### config.mk
export PLATFORM = ihp-sg13g2
export DESIGN_NAME = div_share_ctrl
export DESIGN_NICKNAME = d
export VERILOG_FILES = /design/src/rtl/div_ctrl_pkg.sv /design/src/rtl/rr_arbiter.sv /design/src/rtl/div_share_ctrl.sv
export SDC_FILE = /design/constraint.sdc
export NUM_CORES = 1
export LEC_CHECK = 0
export BUFFER_PORTS_ARGS = -buffer_cell sg13g2_buf_2
export CORE_MARGIN = 20
export CORE_UTILIZATION = 40
export DETAILED_ROUTE_END_ITERATION = 12
export PLACE_DENSITY = 0.67
export SETUP_SLACK_MARGIN = 0.05
export SYNTH_ARGS = -nofsm -noshare
export SYNTH_HDL_FRONTEND = slang
export SYNTH_SLANG_ARGS = --single-unit
### constraint.sdc
create_clock -name clk -period 2.4 [get_ports clk]
set_clock_uncertainty 0.15 [all_clocks]
set_input_delay 0.36 -clock clk [delete_from_list [all_inputs] [get_ports clk]]
set_output_delay 0.36 -clock clk [all_outputs]
set_load 0.02 [all_outputs]
### src/rtl/div_ctrl_pkg.sv
// Shared FSM encoding, default sizes and arithmetic helpers for the divider sharing controller.
package div_ctrl_pkg;

    localparam int unsigned W_DEF       = 8;
    localparam int unsigned NREQ_DEF    = 4;
    localparam int unsigned DIV_LAT_DEF = 10;

    typedef logic [1:0] state_t;

    localparam state_t ST_IDLE   = 2'd0;
    localparam state_t ST_LAUNCH = 2'd1;
    localparam state_t ST_WAIT   = 2'd2;
    localparam state_t ST_RESP   = 2'd3;

    // All-ones quotient reported for a zero divisor, right-aligned to width w (1..32).
    function automatic logic [31:0] dz_quot(input int unsigned w);
        return 32'hFFFF_FFFF >> (32 - w);
    endfunction

    function automatic logic [31:0] negate(input logic [31:0] v);
        return ~v + 32'd1;
    endfunction

    // Caller passes the operand's own sign bit, so this works for any width up to 32.
    function automatic logic [31:0] abs_val(input logic [31:0] v, input logic neg);
        return neg ? negate(v) : v;
    endfunction

endpackage

### src/rtl/rr_arbiter.sv
// Combinational round-robin arbiter: first asserted request at or after ptr wins.
module rr_arbiter #(
    parameter int unsigned NREQ = 4,
    localparam int unsigned IW  = (NREQ > 1) ? $clog2(NREQ) : 1
) (
    input  logic [NREQ-1:0] req,
    input  logic [IW-1:0]   ptr,
    output logic [NREQ-1:0] grant,
    output logic [IW-1:0]   idx,
    output logic            any
);

    always_comb begin
        int unsigned j;
        grant = '0;
        idx   = '0;
        any   = 1'b0;
        j     = 0;
        for (int unsigned k = 0; k < NREQ; k++) begin
            j = (32'(ptr) + k) % NREQ;
            if (!any && req[j[IW-1:0]]) begin
                any               = 1'b1;
                grant[j[IW-1:0]]  = 1'b1;
                idx               = j[IW-1:0];
            end
        end
    end

endmodule

### src/rtl/div_share_ctrl.sv
// Shares one iterative divider among NREQ requesters with round-robin arbitration.
// Define SIGNED_DIV_EN for two's complement operands (magnitudes to divider, signs fixed on return).
module div_share_ctrl
    import div_ctrl_pkg::*;
#(
    parameter int unsigned NREQ    = NREQ_DEF,
    parameter int unsigned W       = W_DEF,
    parameter int unsigned DIV_LAT = DIV_LAT_DEF,
    localparam int unsigned IW     = (NREQ > 1) ? $clog2(NREQ) : 1
) (
    input  logic                clk,
    input  logic                rst,
    input  logic [NREQ-1:0]     req_valid,
    output logic [NREQ-1:0]     req_ready,
    input  logic [NREQ*W-1:0]   req_dividend,
    input  logic [NREQ*W-1:0]   req_divisor,
    output logic                rsp_valid,
    input  logic                rsp_ready,
    output logic [IW-1:0]       rsp_id,
    output logic [W-1:0]        rsp_q,
    output logic [W-1:0]        rsp_r,
    output logic                rsp_dz,
    output logic                div_start,
    output logic [W-1:0]        div_D,
    output logic [W-1:0]        div_d,
    input  logic [W-1:0]        div_q,
    input  logic [W-1:0]        div_r,
    input  logic                div_done
);

    localparam int unsigned CW = $clog2(DIV_LAT + 1);

    state_t          state_q, state_d;
    logic [IW-1:0]   ptr_q, ptr_d;
    logic [CW-1:0]   cnt_q, cnt_d;
    logic [IW-1:0]   id_q, id_d;
    logic [W-1:0]    op_D_q, op_D_d;
    logic [W-1:0]    op_d_q, op_d_d;
    logic [W-1:0]    res_q_q, res_q_d;
    logic [W-1:0]    res_r_q, res_r_d;
    logic            res_dz_q, res_dz_d;

    logic [NREQ-1:0] grant;
    logic [IW-1:0]   idx;
    logic            any;
    logic [W-1:0]    sel_D, sel_d, mag_D, mag_d, fix_q, fix_r;

    // Completion is timed by the wait counter; the divider's sticky done is not trusted.
    logic unused_div_done;
    assign unused_div_done = div_done;

    rr_arbiter #(
        .NREQ (NREQ)
    ) u_arb (
        .req   (req_valid),
        .ptr   (ptr_q),
        .grant (grant),
        .idx   (idx),
        .any   (any)
    );

    assign sel_D = req_dividend[idx*W +: W];
    assign sel_d = req_divisor[idx*W +: W];

`ifdef SIGNED_DIV_EN
    logic neg_q_q, neg_q_d;
    logic neg_r_q, neg_r_d;

    // |-2^(W-1)| is 2^(W-1), which still fits W bits as an unsigned magnitude.
    assign mag_D = W'(abs_val(32'(sel_D), sel_D[W-1]));
    assign mag_d = W'(abs_val(32'(sel_d), sel_d[W-1]));
    assign fix_q = neg_q_q ? W'(negate(32'(div_q))) : div_q;
    assign fix_r = neg_r_q ? W'(negate(32'(div_r))) : div_r;

    always_comb begin
        neg_q_d = neg_q_q;
        neg_r_d = neg_r_q;
        if (state_q == ST_IDLE && any) begin
            neg_q_d = sel_D[W-1] ^ sel_d[W-1];
            neg_r_d = sel_D[W-1];
        end
    end

    always_ff @(posedge clk) begin
        if (rst) begin
            neg_q_q <= 1'b0;
            neg_r_q <= 1'b0;
        end else begin
            neg_q_q <= neg_q_d;
            neg_r_q <= neg_r_d;
        end
    end
`else
    assign mag_D = sel_D;
    assign mag_d = sel_d;
    assign fix_q = div_q;
    assign fix_r = div_r;
`endif

    always_comb begin
        state_d  = state_q;
        ptr_d    = ptr_q;
        cnt_d    = cnt_q;
        id_d     = id_q;
        op_D_d   = op_D_q;
        op_d_d   = op_d_q;
        res_q_d  = res_q_q;
        res_r_d  = res_r_q;
        res_dz_d = res_dz_q;
        unique case (state_q)
            ST_IDLE: begin
                if (any) begin
                    ptr_d  = (idx == IW'(NREQ - 1)) ? '0 : idx + 1'b1;
                    id_d   = idx;
                    op_D_d = mag_D;
                    op_d_d = mag_d;
                    if (sel_d == '0) begin
                        // Zero divisor bypasses the divider entirely.
                        res_q_d  = W'(dz_quot(W));
                        res_r_d  = sel_D;
                        res_dz_d = 1'b1;
                        state_d  = ST_RESP;
                    end else begin
                        state_d = ST_LAUNCH;
                    end
                end
            end
            ST_LAUNCH: begin
                cnt_d   = '0;
                state_d = ST_WAIT;
            end
            ST_WAIT: begin
                if (cnt_q == CW'(DIV_LAT - 1)) begin
                    res_q_d  = fix_q;
                    res_r_d  = fix_r;
                    res_dz_d = 1'b0;
                    state_d  = ST_RESP;
                end else begin
                    cnt_d = cnt_q + 1'b1;
                end
            end
            ST_RESP: begin
                if (rsp_ready) begin
                    state_d = ST_IDLE;
                end
            end
            default: state_d = ST_IDLE;
        endcase
    end

    always_ff @(posedge clk) begin
        if (rst) begin
            state_q  <= ST_IDLE;
            ptr_q    <= '0;
            cnt_q    <= '0;
            id_q     <= '0;
            op_D_q   <= '0;
            op_d_q   <= '0;
            res_q_q  <= '0;
            res_r_q  <= '0;
            res_dz_q <= 1'b0;
        end else begin
            state_q  <= state_d;
            ptr_q    <= ptr_d;
            cnt_q    <= cnt_d;
            id_q     <= id_d;
            op_D_q   <= op_D_d;
            op_d_q   <= op_d_d;
            res_q_q  <= res_q_d;
            res_r_q  <= res_r_d;
            res_dz_q <= res_dz_d;
        end
    end

    assign req_ready = (state_q == ST_IDLE && !rst) ? grant : '0;
    assign div_start = (state_q == ST_LAUNCH);
    assign rsp_valid = (state_q == ST_RESP);
    assign rsp_id    = id_q;
    assign rsp_q     = res_q_q;
    assign rsp_r     = res_r_q;
    assign rsp_dz    = res_dz_q;
    assign div_D     = op_D_q;
    assign div_d     = op_d_q;

endmodule

==> results.tsv, run 1 <==
metric	value	unit
final core utilization	0.542	
routed vias	2822	
TritonCTS clock tree	done	
Ys Warns	1	
final hold vios	0	
CTS Sinks	43	
Post-CTS Resized	0	
PwrDens	296	mW/mm^2
WP data required	2370	ps
R2R depth	9	
crit path max fanout	8	
Seq/Total Area, Yosys	0.412	
Max clock buf depth	2	
Routed WL per cell	25.8	um
H-Tree Depth	3	
max cap viols	0	
fin crit share	0.909	
I/O pin cnt	129	
HP Start	rsp_dz	
Setup CP Type	reg -> reg	
Metal2 WL	7.71	mm
CP max stage delay	340	ps
Port Buf Inserts	127	
status	complete, no violations	
DRT iter0 DRCs	103	
Remaining Overflow, GRT	0	
Mapped Cells	323	
top post-synthesis cells by area	dfrbpq_1 (41%), mux4_1 (12%), nand2_1 (9.4%)	
drt pass-1 iters	4	
Finish-stage setup viols	0	
Metal4 routed WL	170	um
clock slew at reported path FFs	50	ps
Worst Hold Depth	2	
Max Fclk	458	MHz
GRT Overall Usage	0.0755	
detailed-route wire length	13.2	mm
Synth area leader	dfrbpq_1	
max-fanout violation count	0	
reg2reg start	ptr_q[1]	
Max Transition Viols Final	0	
Hold Buf Count CTS	0	
std cell rows	29	
CP Capture Type	flop	
post-synthesis area per instance	15.8	sq um
filler cell count	764	
Core Box Area	0.0124	sq mm
top cell type's share of synthesized area	0.412	
post-synthesis instance area	0.00512	sq mm
Antenna Violating Nets Remaining	0	
clock latency on the worst-skew pair	230	ps
nets	596	
die height	153	um
Die Wd	153	um
DP Area	0.00654	sq mm
FF+latch count, synth	43	
GPL Wtd Cong	0.618	
commonest non-fill, non-tap cell in the layout	buf_2	
post-route design area	0.00670	sq mm
vias in the first global route	2913	
CP Data Arrival Time	2150	ps
crit path cell chain	buf_1, o21ai_1, a221oi_1, buf_8, mux4_1, nor4_2, nand2_2, buf_2, mux2_1	
post-CTS setup buffer count	0	
CP startpoint kind	flop	
residual DRC count	0	
Slew @ Worst Pin	544	ps
Cell variety after synth	30	
dpl hpwl	11.1	mm
commonest non-fill, non-tap cells in the layout	buf_2 (129), nand2_1 (66), a21oi_1 (51)	
first-pass GRT wire length	19.8	mm
number of diodes	0	
CTS buffer count	9	
Vias/cell	5.52	
Die ar.	0.0234	sq mm
min Tclk post-route	2180	ps
Metal3 Wirelength	5.29	mm
unrepaired setup endpoints after global routing	false	
Worst Hold Path EP	rsp_dz	
Setup TNS	0	ps
reg2reg end	rsp_r[2]	
CP max stage cell	a221oi_1	
Layout area overhead	31.0	%
tap cell count	0	
Root Buffer Master	buf_4	
min-delay worst type	reg -> reg	
Max VDD drop	0.00424	V
Rel. slew slack	0.783	
initial antenna violation count	0	
Fin Hold WS	150	ps
share of layout cells above drive strength 1	0.278	
Initial Utilization	0.414	
R2R setup slack	220	ps
P_leak	376	nW
pin count of the biggest net entering global routing	9	
==> synthesized netlist by cell type, drive strengths merged <==
master	number
and3	3
mux2	8
or2	2
and4	1
nor2b	6
nand3	5
dfrbpq	43
a221oi	2
o21ai	24
nand2b	5
nor3	5
nor4	2
a21oi	51
inv	15
a21o	3
a22oi	11
and2	2
mux4	16
nor2	19
tiehi	1
nand4	2
nand3b	2
nand2	67
buf	26
xor2	1
or3	1
==> per-layer routing <==
layer / vias up / part of all wire / GRT usage
Metal5: - / 0 / 0
Metal4: 0 / 0.013 / 0
Metal3: 44 / 0.40 / 0.108
Metal2: 1270 / 0.59 / 0.206
Metal1: 1508 / - / -
==> kinds of logic after synthesis <==
logic type / count (synthesis) / share of synthesized area
buffers and inverters: 41 / 0.0695
DFF: 43 / 0.412
muxes: 24 / 0.148
xor gates and xnor gates: 1 / 0.00284
AOI/OAI and AO/OA: 91 / 0.169
other: 1 / 0.00142
and+or+nand+nor: 122 / 0.198
==> worst max path at each step <==
stage / start / to / cells after the start / slack, ps
3_5_place_dp: req_valid[2] / rsp_r[7] / 10 / 130
2_1_floorplan: req_valid[0] / state_q[1] / 10 / 520
4_1_cts: ptr_q[1] / rsp_r[3] / 9 / 200
6_report: ptr_q[1] / rsp_r[2] / 9 / 220
5_1_grt: ptr_q[1] / rsp_r[0] / 9 / 90
3_3_place_gp: req_valid[2] / rsp_r[7] / 10 / 190
==> through the flow <==
stage	setup slack, ps	power, mW	std cells
global placement	192	1.67	497
global route	85.8	2.08	511
CTS	203	2.00	511
finish	218	1.98	511
detailed placement	125	1.69	497
floorplan	523	1.50	365
==> worst max-delay path: cells and delay by family (launching register included) <==
kind | cells | cell delay, ps
DFF | 1 | 230
and+or+nand+nor | 2 | 290
AOI/OAI and AO/OA | 2 | 430
buffers and inverters | 3 | 540
muxes | 2 | 420
==> flip-flops by register name, indices dropped and copies added, names as in the netlist <==
register,flops
rsp_dz,1
state_q,2
div_d,8
ptr_q,2
rsp_id,2
cnt_q,4
rsp_q,8
div_D,8
rsp_r,8
==> report_power, final <==
group | internal (mW) | switching, mW
Sequential | 1.08 | 0.0340
Clock | 0.144 | 0.167
Combinational | 0.263 | 0.295
==> area by class of cell <==
type | count | area, sq um | share of cell area
clock inverters | 5 | 27.2 | 0.00406
multi-input cells | 238 | 2650 | 0.395
inverters | 15 | 81.6 | 0.0122
repair buffers | 158 | 1400 | 0.208
clock buffers | 9 | 131 | 0.0195
tie cells | 43 | 312 | 0.0466
flip-flops and latches | 43 | 2110 | 0.314
Power figures use the tool's default switching activity.
==> run 2: changes to the inputs <==
--- a/config.mk
+++ b/config.mk
@@ -9,8 +9,9 @@
 export CORE_MARGIN = 20
 export CORE_UTILIZATION = 40
 export DETAILED_ROUTE_END_ITERATION = 12
-export PLACE_DENSITY = 0.67
+export PLACE_DENSITY = 0.66
 export SETUP_SLACK_MARGIN = 0.05
 export SYNTH_ARGS = -nofsm -noshare
 export SYNTH_HDL_FRONTEND = slang
+export SYNTH_HIERARCHICAL = 1
 export SYNTH_SLANG_ARGS = --single-unit
==> run 2 against run 1 <==
  * Worst hold slack better by 1.7 ps
  * Count of clock-buffer cells in the layout stayed put
  * Combinational power is 19% higher
  * Cell count is 10% higher
  * Critical path type unchanged
  * Highest routed layer is now Metal5
==> results.tsv, run 2 <==
metric	value	unit
post-CTS setup buffer count	0	
commonest non-fill, non-tap cells in the layout	buf_2 (129), nand2_1 (57), a21oi_1 (49)	
top_reg_cell synth	dfrbpq_1	
Die Wd	159	um
share of layout cells above drive strength 1	0.267	
crit path cell chain	a21o_1, a221oi_1, buf_8, buf_1, mux4_1, a21oi_1, nand3_1, buf_4, a21oi_1	
residual DRC count	0	
top cell type's share of synthesized area	0.372	
Remaining Overflow, GRT	0	
final hold vios	0	
Synth area leader	dfrbpq_1	
Routed WL per cell	25.7	um
H-Tree Depth	3	
Root Buffer Master	buf_4	
HP Start	div_d[6]	
CP max stage cell	mux4_1	
pin count of the biggest net entering global routing	9	
post-layout power	2.12	mW
Die ar.	0.0253	sq mm
min-delay worst type	reg -> reg	
Max clock buf depth	2	
Cell variety after synth	35	
Port Buf Inserts	127	
Core Box Area	0.0134	sq mm
fin crit share	0.870	
crit path max fanout	8	
top post-synthesis cells by area	dfrbpq_1 (37%), mux4_1 (10%), a21oi_1 (7.8%)	
number of diodes	0	
Ys Warns	4	
Rel. slew slack	0.836	
Worst Setup SP	ptr_q[1]	
CTS buffer count	9	
Antenna Violating Nets Remaining	0	
Initial Utilization	0.421	
GPL Wtd Cong	0.638	
Mapped Cells	364	
clock latency on the worst-skew pair	230	ps
FF+latch count, synth	43	
commonest non-fill, non-tap cell in the layout	buf_2	
I/O pin cnt	129	
dpl hpwl	12.3	mm
Slew @ Worst Pin	412	ps
PwrDens	291	mW/mm^2
CP max stage delay	280	ps
unrepaired setup endpoints after global routing	false	
max cap viols	0	
Most common cell on crit path	a21oi_1	
CP Data Arrival Time	2050	ps
std cell rows	30	
Setup TNS	0	ps
CTS Sinks	43	
Vias/cell	5.49	
Critical path buffers and inverters	3	
TritonCTS clock tree	done	
P_leak	422	nW
initial antenna violation count	0	
Seq/Total Area, Yosys	0.372	
Max Fclk	479	MHz
top post-synthesis cells by count	nand2_1 (57), a21oi_1 (49), dfrbpq_1 (43)	
post-synthesis instance area	0.00567	sq mm
clock slew at reported path FFs	50	ps
tap cell count	0	
detailed-route wire length	14.4	mm
routed vias	3085	
WP data required	2360	ps
vias in the first global route	3132	
Finish-stage setup viols	0	
CP top delay family	compound AO/OA/AOI/OAI gates	
post-synthesis area per instance	15.6	sq um
Hold Buf Count CTS	0	
CP startpoint kind	flop	
Post-CTS Resized	0	
max-fanout violation count	0	
top-count cell post-synth	nand2_1	
nets	647	
CP Capture Type	flop	
die height	159	um
GRT Overall Usage	0.0758	
Max VDD drop	0.00410	V
status	complete, no violations	
DRT iter0 DRCs	149	
first-pass GRT wire length	21.6	mm
Max Transition Viols Final	0	
min Tclk post-route	2090	ps
drt pass-1 iters	4	
Layout area overhead	28.3	%
Setup CP Type	reg -> reg	
reg2reg start	ptr_q[1]	
run 2: cell type report:
cell class / count / area (sq um)
Clock buffer: 9 / 131
Clock inverter: 5 / 27.2
Fill cell: 779 / 6170
Inverter: 17 / 94.3
Multi-Input combinational cell: 278 / 3120
Sequential cell: 43 / 2110
Tie cell: 43 / 312
Timing Repair Buffer: 167 / 1480
run 2: path summary, 6_finish.rpt:
path / to / slack (ps) / cells past startpoint
worst max-delay path: rsp_q[4] / 310 / 9
worst max register to register: rsp_q[4] / 310 / 9
worst min register to register: div_d[6] / 150 / 2
worst min-delay path: div_d[6] / 150 / 2
run 2: report_power, final:
group / internal [mW] / switching (mW) / total [mW]
combinational: 0.327 / 0.340 / 0.666
sequential: 1.09 / 0.0439 / 1.13
clock: 0.144 / 0.173 / 0.318
total: 1.56 / 0.556 / 2.12
run 2: cell families (layout without fill, tap and decap cells):
| family | after synthesis | in the layout | share of synthesized area |
|---|---|---|---|
| AND/OR/NAND/NOR | 159 | 159 | 0.244 |
| AO/OA/AOI/OAI | 83 | 83 | 0.139 |
| flip-flops | 43 | 43 | 0.372 |
| buffers and inverters | 42 | 198 | 0.0759 |
| multiplexers | 35 | 35 | 0.165 |
| other | 1 | 43 | 0.00128 |
| XOR/XNOR | 1 | 1 | 0.00256 |
run 2: routing by layer:
metal	up-vias	wire, um	track usage
Metal2	1360	7180	0.177
Metal5	-	28	0
Metal4	3	237	0
Metal3	51	6970	0.131
Metal1	1671	-	-
run 2: tightest hold or removal path, stage by stage (launching register included):
cell,delay (ps)
dfrbpq_1,180
nand2_1,30
a21oi_1,50
run 2: stage by stage:
stage | worst slack (ps) | std cells | cell area, sq um | utilization | hold WS (ps)
3_5_place_dp | 79.9 | 548 | 7110 | 0.529 | 143
3_3_place_gp | 128 | 548 | 7110 | 0.529 | 138
2_1_floorplan | 376 | 406 | 5970 | - | 160
6_report | 312 | 562 | 7270 | 0.541 | 151
4_1_cts | 296 | 562 | 7270 | 0.541 | 155
5_1_grt | 115 | 562 | 7270 | 0.541 | 175
